==> src/rtl/gr_heep_ext_obi_rr_arbiter.sv <==
// N-to-1 round-robin OBI arbiter for the external bus.
// Address phase is locked until granted; an ID FIFO routes in-order responses.
module gr_heep_ext_obi_rr_arbiter #(
  parameter int unsigned NMaster        = 2,
  parameter int unsigned MaxOutstanding = 4,
  parameter int unsigned AddrWidth      = 32,
  parameter int unsigned DataWidth      = 32,
  localparam int unsigned BeWidth = DataWidth / 8,
  localparam int unsigned IdW     = (NMaster > 1) ? $clog2(NMaster) : 1,
  localparam int unsigned PtrW    = (MaxOutstanding > 1) ? $clog2(MaxOutstanding) : 1,
  localparam int unsigned CntW    = $clog2(MaxOutstanding + 1)
) (
  input  logic                         clk_i,
  input  logic                         rst_i,
  input  logic [NMaster-1:0]           m_req_i,
  output logic [NMaster-1:0]           m_gnt_o,
  input  logic [NMaster*AddrWidth-1:0] m_addr_i,
  input  logic [NMaster-1:0]           m_we_i,
  input  logic [NMaster*BeWidth-1:0]   m_be_i,
  input  logic [NMaster*DataWidth-1:0] m_wdata_i,
  output logic [NMaster-1:0]           m_rvalid_o,
  output logic [NMaster*DataWidth-1:0] m_rdata_o,
  output logic                         s_req_o,
  input  logic                         s_gnt_i,
  output logic [AddrWidth-1:0]         s_addr_o,
  output logic                         s_we_o,
  output logic [BeWidth-1:0]           s_be_o,
  output logic [DataWidth-1:0]         s_wdata_o,
  input  logic                         s_rvalid_i,
  input  logic [DataWidth-1:0]         s_rdata_i,
  output logic [CntW-1:0]              outstanding_o,
  output logic                         err_o
);

  localparam int NM = int'(NMaster);

  logic [IdW-1:0]  r_rr;
  logic            r_lock;
  logic [IdW-1:0]  r_lock_idx;
  logic [IdW-1:0]  r_fifo [MaxOutstanding];
  logic [PtrW-1:0] r_wptr;
  logic [PtrW-1:0] r_rptr;
  logic [CntW-1:0] r_cnt;
  logic            r_err;

  logic [IdW-1:0]  w_rr_win;
  logic [IdW-1:0]  w_win;
  logic [IdW-1:0]  w_head;
  logic [IdW-1:0]  w_rr_nxt;
  logic            w_full;
  logic            w_empty;
  logic            w_accept;
  logic            w_stall;
  logic            w_pop;
  int              w_best;

  function automatic logic [PtrW-1:0] ptr_inc(input logic [PtrW-1:0] p);
    return (p == PtrW'(MaxOutstanding - 1)) ? '0 : p + PtrW'(1);
  endfunction

  // Pick the requester at the smallest forward distance from the rr pointer.
  always_comb begin
    w_rr_win = r_rr;
    w_best   = NM;
    for (int j = 0; j < NM; j++) begin
      if (m_req_i[j] && ((j + NM - int'(r_rr)) % NM) < w_best) begin
        w_best   = (j + NM - int'(r_rr)) % NM;
        w_rr_win = IdW'(j);
      end
    end
  end

  assign w_win    = r_lock ? r_lock_idx : w_rr_win;
  assign w_full   = (r_cnt == CntW'(MaxOutstanding));
  assign w_empty  = (r_cnt == '0);
  // Nothing is offered or routed while reset is held, so the FIFO
  // never misses a transaction the slave thinks it accepted.
  assign s_req_o  = !rst_i && (|m_req_i) && !w_full;
  assign w_accept = s_req_o && s_gnt_i;
  assign w_stall  = s_req_o && !s_gnt_i;
  assign w_pop    = !rst_i && s_rvalid_i && !w_empty;
  assign w_head   = r_fifo[r_rptr];
  assign w_rr_nxt = (w_win == IdW'(NMaster - 1)) ? '0 : w_win + IdW'(1);

  assign m_rdata_o     = {NMaster{s_rdata_i}};
  assign outstanding_o = r_cnt;
  assign err_o         = r_err;

  // Route the winner's address phase to the slave and steer gnt/rvalid.
  always_comb begin
    s_addr_o   = '0;
    s_we_o     = 1'b0;
    s_be_o     = '0;
    s_wdata_o  = '0;
    m_gnt_o    = '0;
    m_rvalid_o = '0;
    for (int j = 0; j < NM; j++) begin
      if (w_win == IdW'(j)) begin
        s_addr_o  = m_addr_i[j*AddrWidth +: AddrWidth];
        s_we_o    = m_we_i[j];
        s_be_o    = m_be_i[j*BeWidth +: BeWidth];
        s_wdata_o = m_wdata_i[j*DataWidth +: DataWidth];
      end
      m_gnt_o[j]    = w_accept && (w_win == IdW'(j));
      m_rvalid_o[j] = w_pop && (w_head == IdW'(j));
    end
  end

  // Arbitration state, lock, FIFO pointers, count and sticky error.
  always_ff @(posedge clk_i) begin
    if (rst_i) begin
      r_rr       <= '0;
      r_lock     <= 1'b0;
      r_lock_idx <= '0;
      r_wptr     <= '0;
      r_rptr     <= '0;
      r_cnt      <= '0;
      r_err      <= 1'b0;
    end else begin
      if (w_accept) begin
        r_rr   <= w_rr_nxt;
        r_lock <= 1'b0;
        r_wptr <= ptr_inc(r_wptr);
      end else if (w_stall) begin
        r_lock     <= 1'b1;
        r_lock_idx <= w_win;
      end
      if (w_pop) begin
        r_rptr <= ptr_inc(r_rptr);
      end
      r_cnt <= r_cnt + CntW'(w_accept) - CntW'(w_pop);
      if (s_rvalid_i && w_empty) begin
        r_err <= 1'b1;
      end
    end
  end

  // ID storage: the owner of each accepted transaction, in issue order.
  always_ff @(posedge clk_i) begin
    if (w_accept) begin
      r_fifo[r_wptr] <= w_win;
    end
  end

endmodule
==> config.mk <==
export PLATFORM = asap7
export DESIGN_NAME = gr_heep_ext_obi_rr_arbiter
export DESIGN_NICKNAME = d
export VERILOG_FILES = /design/src/rtl/gr_heep_ext_obi_rr_arbiter.sv
export SDC_FILE = /design/constraint.sdc
export NUM_CORES = 1
export LEC_CHECK = 0
export BUFFER_PORTS_ARGS = -buffer_cell BUFx4_ASAP7_75t_R
export CAP_MARGIN = 20
export CORE_MARGIN = 1.5
export CORE_UTILIZATION = 37
export CORNER = BC
export DETAILED_ROUTE_END_ITERATION = 12
export PLACE_DENSITY = 0.85
export SLEW_MARGIN = 10
export SYNTH_ARGS = -nofsm -noshare
export SYNTH_HDL_FRONTEND = slang
export SYNTH_SLANG_ARGS = --single-unit
==> constraint.sdc <==
# times in ps, capacitances in fF
create_clock -name clk_i -period 700 [get_ports clk_i]
set_input_delay 140 -clock clk_i [delete_from_list [all_inputs] [get_ports clk_i]]
set_output_delay 140 -clock clk_i [all_outputs]
set_load 5 [all_outputs]
; After elaboration in Yosys (flattened, before gate mapping)
; Memories as Yosys holds them, arrays and structs flattened. A register that Yosys moved wholly into a read port is not among the register bits.
; Cells that the tools add are included.
[totals]
regBits = 11
latchBits = 0
ram_bits = 4
rom_bits = 0
output_inout_bits = 142
n_memories = 1
[op_classes]
n_addsub = 7
n_mul = 0
div_mod_pow = 0
magnitude_cmp = 2
eq_ne = 3
shifts = 0
n_mux = 15
bitwise_logic = 5
reduce_logical = 21
[mem_list]
columns = name, depth, word_bits, rd, rd_ports_with_merged_regs, write_ports, line
row1 = r_fifo, 4, 1, 1, 1, 1, 40  ; logic [IdW-1:0] r_fifo [MaxOutstanding];
[ops]
columns = op, n
row1 = two-way mux 32 bit, 3
row2 = less-than comparator 2 x 32 -> 1 bit, 1
row3 = logical AND 1 bit, 13
row4 = two-way mux 2 bit, 4
row5 = two-way mux 1 bit, 7
row6 = subtractor 2 x 1 -> 3 bit (first input constant), 2
row7 = adder 2 x 1 -> 2 bit (second input constant), 2
row8 = equality test 2 bit (second input constant), 2
row9 = zero test 1 bit, 4
row10 = two-way mux 4 bit, 1
row11 = OR reduction 2 bit, 2
row12 = adder 3 x 1 -> 3 bit, 1
row13 = equality test 3 bit (second input constant), 1
row14 = zero test 3 bit, 1
row15 = less-than comparator 2 x 3 -> 1 bit (second input constant), 1
row16 = NOT 1 bit, 3
row17 = subtractor 3 x 1 -> 3 bit, 1
row18 = bitwise AND 1 bit, 2
row19 = AND reduction 2 bit, 1
row20 = adder 1 bit (second input constant), 1

; Depth between registers and ports, before layout
; Gate-level depths: netlist (run 1).
[depth]
word_depth = 11
mapped_depth = 11
depth_no_buf = 9

; Worst setup path after synthesis (run 1)
; Ideal clock, no wire load.
[synth_path]
path_kind = input port to output port
from = in m_req_i[1]
to = out s_addr_o[0]
t_arrival_ps = 259.5
required_time_ps = 560.0
setup_slack_ps = 300.5
path_stages = 7
path_cell_list = INVx1 -> AO21x1 -> AOI22x1 -> BUFx2 -> BUFx2 -> AND2x2 -> AO21x1
[synth_between]
elab_chain_cells = 4
[synth_lines]
columns = item, line
row1 = start: declaration, 15  ; input logic [NMaster-1:0] m_req_i,
row2 = logical AND 1 bit, 66  ; if (m_req_i[j] && ((j + NM - int'(r_rr)) % NM) < w_best) begin
row3 = two-way mux 1 bit, 66
row4 = two-way mux 1 bit, 73  ; assign w_win = r_lock ? r_lock_idx : w_rr_win;
row5 = two-way mux 32 bit, 98  ; if (w_win == IdW'(j)) begin
row6 = end: declaration, 25  ; output logic [AddrWidth-1:0] s_addr_o,
; No other way between the ends.

; Final worst setup path (run 1)
[layout_path]
from = in m_req_i[1]
to = out s_wdata_o[24]
[layout_between]
elab_chain_cells = 4
[layout_lines]
columns = item, line
row1 = logical AND 1 bit, 66
row2 = two-way mux 1 bit, 66
row3 = two-way mux 1 bit, 73
row4 = two-way mux 32 bit, 98
row5 = end: declaration, 28  ; output logic [DataWidth-1:0] s_wdata_o,
; No other way between the ends.

==> flow_metrics.tcl, run 1 <==
set metrics [dict create \
    grt_usage 0.0947 \
    rows 33 \
    finalCriticalPeriod_ps 515 \
    critPathLaunchType "input port" \
    grt_pass1_wl_um 1770 \
    synth-adder-area-share 0.00664 \
    initial_core_util 0.380 \
    powerDensity_nw_per_um2 7630 \
    first_pass_iters 3 \
    cts_root_buffer "BUFx2" \
    htree_levels 1 \
    layout-drive-gt1-share 0.705 \
    synthArstFlopShare 0 \
    cp_max_fo 45 \
    vdd_drop_max_uv 1670 \
    worstHoldPathType "reg -> reg" \
    yosys.area.top_type "AND2x2" \
    run_status "complete, no violations" \
    post-place-ws_ps 196 \
    tns_ps 0 \
    post_drt_wl_per_cell_um 2.29 \
    ys_ff_latch 17 \
    drv_slew 0 \
    io_buffer_count 221 \
    routed_wl_um 1200 \
    fin_nets 635 \
    syn_inst 315 \
    cts.path.max_buffers 2 \
    clk_pin_slew_worst_paths_ps 23 \
    syn_area_per_cell_um2 0.0976 \
    crit_arrival_ps 375 \
    finalSetupViolCount 0 \
    max-cap-violations 0 \
    die_w_um 12.1 \
    area_growth_pct 61.2 \
    diodes 0 \
    via_count 3196 \
    cts-hold-fix-buffers 0 \
    grt_max_degree 72 \
    rsz0062_at_grt "false" \
    die_h_um 12.1 \
    crit_required_ps 560 \
    synth_comb_area_leader "simple AND/OR/NAND/NOR gates" \
    clockPowerShare 0.099 \
    cts_buffers 3 \
    synth_nets 492 \
    clock-sinks 17 \
    cts_tree "built" \
    gr-total-overflow 0 \
    ys_types 34 \
    finalPower_uw 378 \
    leakagePower_nw 34.4 \
    hold_viol 0 \
    dieArea_um2 147 \
    synth-main-ff-cell "DFFHQNx1" \
    ys_warn_count 1 \
    synth-compound-area-share 0.263 \
    post_dp_cell_area_um2 48.9 \
    crit_type "in -> out" \
    sw_frac_of_total 0.408 \
    setup_ws_ps 185 \
    routabilityCongestion 0.588 \
    ys_seq_area_frac 0.161 \
    fin_crit_sh 0.735 \
    synth_xor_area_frac 0.0270 \
    drc_errors 0 \
    ant_nets 0 \
    internal_power_uw 224 \
    ios 318 \
    drtIter0Drc 69 \
    stdcell_area_um2 49.6 \
    power.switching_uw 154 \
    p_comb_frac 0.737 \
    endpoint_kind "primary output" \
    pwr-share-seq 0.164 \
    avgViaCountPerCell 6.11 \
    cts_setup_buffers 0 \
    stdcell_count 523 \
    yosysMostFrequentCell "BUFx2" \
    synth_top_cell_area_share 0.216 \
    skew_ps 2.98 \
    grt_pass1_vias 3130 \
    yosys.area_share.simple 0.310 \
    netlist_area_um2 30.7 \
    tightestPinTransition_ps 206 \
    coreArea_um2 80.8 \
    slew_headroom 0.356 \
    hpwl_um 1070 \
    synth_common_cells "79 x BUFx2, 76 x AND2x2, 74 x AO21x1" \
    cts_resized 0 \
    clk_latency_ps 34 \
    ys_top_cells_by_area "AND2x2 22%, AO21x1 21%, BUFx2 19%" \
    fmaxAchievable_mhz 1940 \
    dp_cells 519 \
]
[power groups by stage]
stage               clock, mW  combinational [mW]  sequential (mW)
finish                 0.0375               0.279           0.0619
global route           0.0386               0.289           0.0628
CTS                    0.0379               0.281           0.0619
detailed placement          0               0.280           0.0634
global placement            0               0.278           0.0634
floorplan                   0               0.203           0.0625
[cell usage in the layout, fill, tap and decap left out, types with 3 or more instances in the layout]
cell type	netlist	layout
INVx1	15	15
OA211x2	4	4
BUFx2	79	3
BUFx4	0	221
DFFHQNx1	17	17
AND3x1	3	3
NOR2x1	7	7
AO21x1	74	74
NAND2x1	6	6
AND2x2	76	76
OAI21x1	3	3
[worst max-delay path, cell delays in order]
cell and delay, ps:
BUFx4 15, INVx1 6, AO21x1 19, AOI22x1 61, BUFx3 50, AND2x2 26, AO21x1 12, BUFx4 22
[area by class of cell]
class,instances,area [um^2]
fillers,429,31.3
inverters,16,0.758
repair buffers,222,22.6
multi-input cells,198,18.6
flip-flops and latches,17,4.96
clock buffers,4,0.656
well taps,66,1.92
[metal layers]
layer / up-vias / routed length, um / global-route usage
M2: 1450 / 382 / 0.182
M6: 0 / 23 / 0.0186
M1: 1234 / - / -
M5: 48 / 144 / 0.0565
M3: 302 / 435 / 0.152
M7: - / 0 / 0
M4: 162 / 213 / 0.0712
[path summary, 6_finish.rpt]
check	startpoint	end	slack (ps)	cells after the start
min	r_fifo[0]	r_fifo[0]	38	1
min reg2reg	r_fifo[0]	r_fifo[0]	38	1
max reg2reg	outstanding_o[1]	outstanding_o[2]	455	9
max	m_req_i[1]	s_wdata_o[24]	185	8
[stage by stage]
step | util | hold WS [ps]
3_3_place_gp | 0.605 | 36.7
5_1_grt | 0.613 | 39.3
2_1_floorplan | - | 35.3
3_5_place_dp | 0.605 | 37.0
4_1_cts | 0.613 | 37.9
6_report | 0.613 | 37.7
[logic make-up (layout without fill, tap and decap cells)]
logic type / count (synthesis) / count (layout)
flops: 17 / 17
xor+xnor: 5 / 5
fa+ha+maj: 1 / 1
simple gates: 105 / 105
compound gates: 87 / 87
buf+inv: 100 / 242
Power figures use the tool's default switching activity.
==> inputs of run 2 (changes only) <==
--- a/config.mk
+++ b/config.mk
@@ -8,10 +8,10 @@
 export BUFFER_PORTS_ARGS = -buffer_cell BUFx4_ASAP7_75t_R
 export CAP_MARGIN = 20
 export CORE_MARGIN = 1.5
-export CORE_UTILIZATION = 37
+export CORE_UTILIZATION = 31
 export CORNER = BC
 export DETAILED_ROUTE_END_ITERATION = 12
-export PLACE_DENSITY = 0.85
+export PLACE_DENSITY = 0.76
 export SLEW_MARGIN = 10
 export SYNTH_ARGS = -nofsm -noshare
 export SYNTH_HDL_FRONTEND = slang
==> constraint.sdc (replaced) <==
# times in ps, capacitances in fF
create_clock -name clk_i -period 455 [get_ports clk_i]
set_input_delay 91 -clock clk_i [delete_from_list [all_inputs] [get_ports clk_i]]
set_output_delay 91 -clock clk_i [all_outputs]
set_load 5 [all_outputs]
==> run 2 against run 1 <==
  * Global-route usage decreased by 1.5 points
  * Largest cell class unchanged
  * Combinational power increased by 53%
  * Design area increased by 0.41%
  * Sequential share of layout area about the same
  * Count of clock-buffer cells in the layout unchanged
  * Total power increased by 49%
  * Worst hold slack got worse by 1.2 ps
  * Die area increased by 14%
  * Cell count increased by 1.5%
  * Non-clock buffer count increased by 2
  * Worst setup slack got worse by 110 ps
  * Register-to-register slack got worse by 240 ps
==> flow_metrics.tcl, run 2 (synthesis results as in run 1) <==
set metrics [dict create \
    run_status "complete, no violations" \
    p_comb_frac 0.758 \
    endpoint_kind "primary output" \
    rows 36 \
    multiInputGateArea_um2 18.6 \
    tightestPinTransition_ps 98.3 \
    cts_setup_buffers 0 \
    wl_m2_um 400 \
    hold_slack_ps 36.4 \
    first_pass_iters 2 \
    grt_usage 0.0797 \
    ios 318 \
    finalCriticalPeriod_ps 375 \
    grt_max_degree 41 \
    fin_nets 637 \
    routabilityCongestion 0.552 \
    avgViaCountPerCell 6.01 \
    worstReg2RegEnd "outstanding_o[2]" \
    reg2reg_from "outstanding_o[1]" \
    drc_errors 0 \
    io_buffer_count 221 \
    area_growth_pct 61.9 \
    cts.path.max_buffers 2 \
    drtIter0Drc 50 \
    clk_pin_slew_worst_paths_ps 23 \
    route.m3.wl_um 460 \
    m4_wirelength_um 174 \
    rr_worst_depth 9 \
    dieArea_um2 168 \
    diodes 0 \
    cp_max_fo 38 \
    min_to "r_fifo[0]" \
    leakagePower_nw 34.4 \
    tns_ps 0 \
    gr-total-overflow 0 \
    critPathMaxStageDelay_ps 49 \
    coreArea_um2 96.6 \
    finalSetupViolCount 0 \
    stdcell_area_um2 49.8 \
    initial_core_util 0.318 \
    post_dp_cell_area_um2 49.3 \
    clockPowerShare 0.074 \
    die_w_um 13.0 \
    grt_pass1_vias 3117 \
    pwr-share-seq 0.168 \
    powerDensity_nw_per_um2 11400 \
    post_drt_wl_per_cell_um 2.23 \
    critPathLaunchType "input port" \
    sw_frac_of_total 0.416 \
    fin_crit_sh 0.825 \
    die_h_um 13.0 \
    layout-drive-gt1-share 0.706 \
    grt_pass1_wl_um 1700 \
    clock-sinks 17 \
    crit_arrival_ps 284 \
    rsz0062_at_grt "false" \
    fillers 537 \
    seqCellArea_um2 4.96 \
    slew_headroom 0.693 \
    ant_nets 0 \
    hold_viol 0 \
    htree_levels 1 \
    cts_resized 0 \
    final_cell_mix "221 x BUFx4, 76 x AND2x2, 74 x AO21x1" \
    drv_slew 0 \
    clk_latency_ps 32 \
    vdd_drop_max_uv 2970 \
    via_count 3193 \
    final_common_cell "BUFx4" \
    cts_root_buffer "BUFx2" \
    cp_cell_sequence "BUFx4, INVx1, AO21x1, AO22x2, BUFx6f, AO21x1, BUFx4" \
    hpwl_um 1050 \
    hold_depth 1 \
    routed_wl_um 1180 \
    power.switching_uw 235 \
    cts-hold-fix-buffers 0 \
    crit_type "in -> out" \
    worstHoldPathType "reg -> reg" \
    internal_power_uw 330 \
    fmaxAchievable_mhz 2670 \
    cp_slowest_cell "AO22x2" \
    cts_buffers 3 \
    crit_required_ps 364 \
    skew_ps 1.48 \
    cts_tree "built" \
    max-cap-violations 0 \
    hp-start "r_fifo[0]" \
    timing.reg2reg.setup_slack_ps 211 \
]
==> run 2: worst max-delay path by stage <==
stage	start	to	slack, ps	cells after the start
global placement	m_req_i[1]	s_addr_o[12]	93	7
global route	m_req_i[1]	s_wdata_o[23]	73	7
finish	m_req_i[1]	s_wdata_o[25]	80	7
CTS	m_req_i[1]	s_addr_o[10]	89	7
floorplan	m_req_i[1]	s_addr_o[0]	154	7
detailed placement	m_req_i[1]	s_wdata_o[23]	92	7
==> run 2: power groups by stage <==
stage                     clock, mW  combinational (mW)  sequential, mW
after floorplan                   0               0.312          0.0961
after global placement            0               0.430          0.0976
after detailed placement          0               0.432          0.0977
after CTS                    0.0425               0.433          0.0952
after global routing         0.0438               0.444          0.0964
final                        0.0419               0.428          0.0950
==> run 2: critical path, delay by kind of cell <==
family                 cells  cell delay (ps)
AO/OA/AOI/OAI              3               90
buffers and inverters      4               78
==> run 2: area by class of cell <==
| class | instances | area share |
|---|---|---|
| clock buffers | 4 | 0.00908 |
| inverters | 16 | 0.0152 |
| multi-input cells | 198 | 0.374 |
| flip-flops and latches | 17 | 0.0996 |
| well taps | 72 | 0.0422 |
| repair buffers | 224 | 0.460 |
==> run 2: per-layer routing <==
layer | share of wire | track usage
M7 | 0 | 0
M5 | 0.11 | 0.0443
M3 | 0.39 | 0.140
M2 | 0.34 | 0.160
M6 | 0.015 | 0.0128
M4 | 0.15 | 0.0434
==> run 2: through the flow <==
stage,setup WS [ps],util,power (mW),instances
after floorplan,154,-,0.408,315
after global placement,92.9,0.511,0.528,527
after detailed placement,91.8,0.511,0.530,527
after CTS,89.1,0.515,0.571,531
after global routing,72.8,0.515,0.584,531
final,79.8,0.515,0.565,531
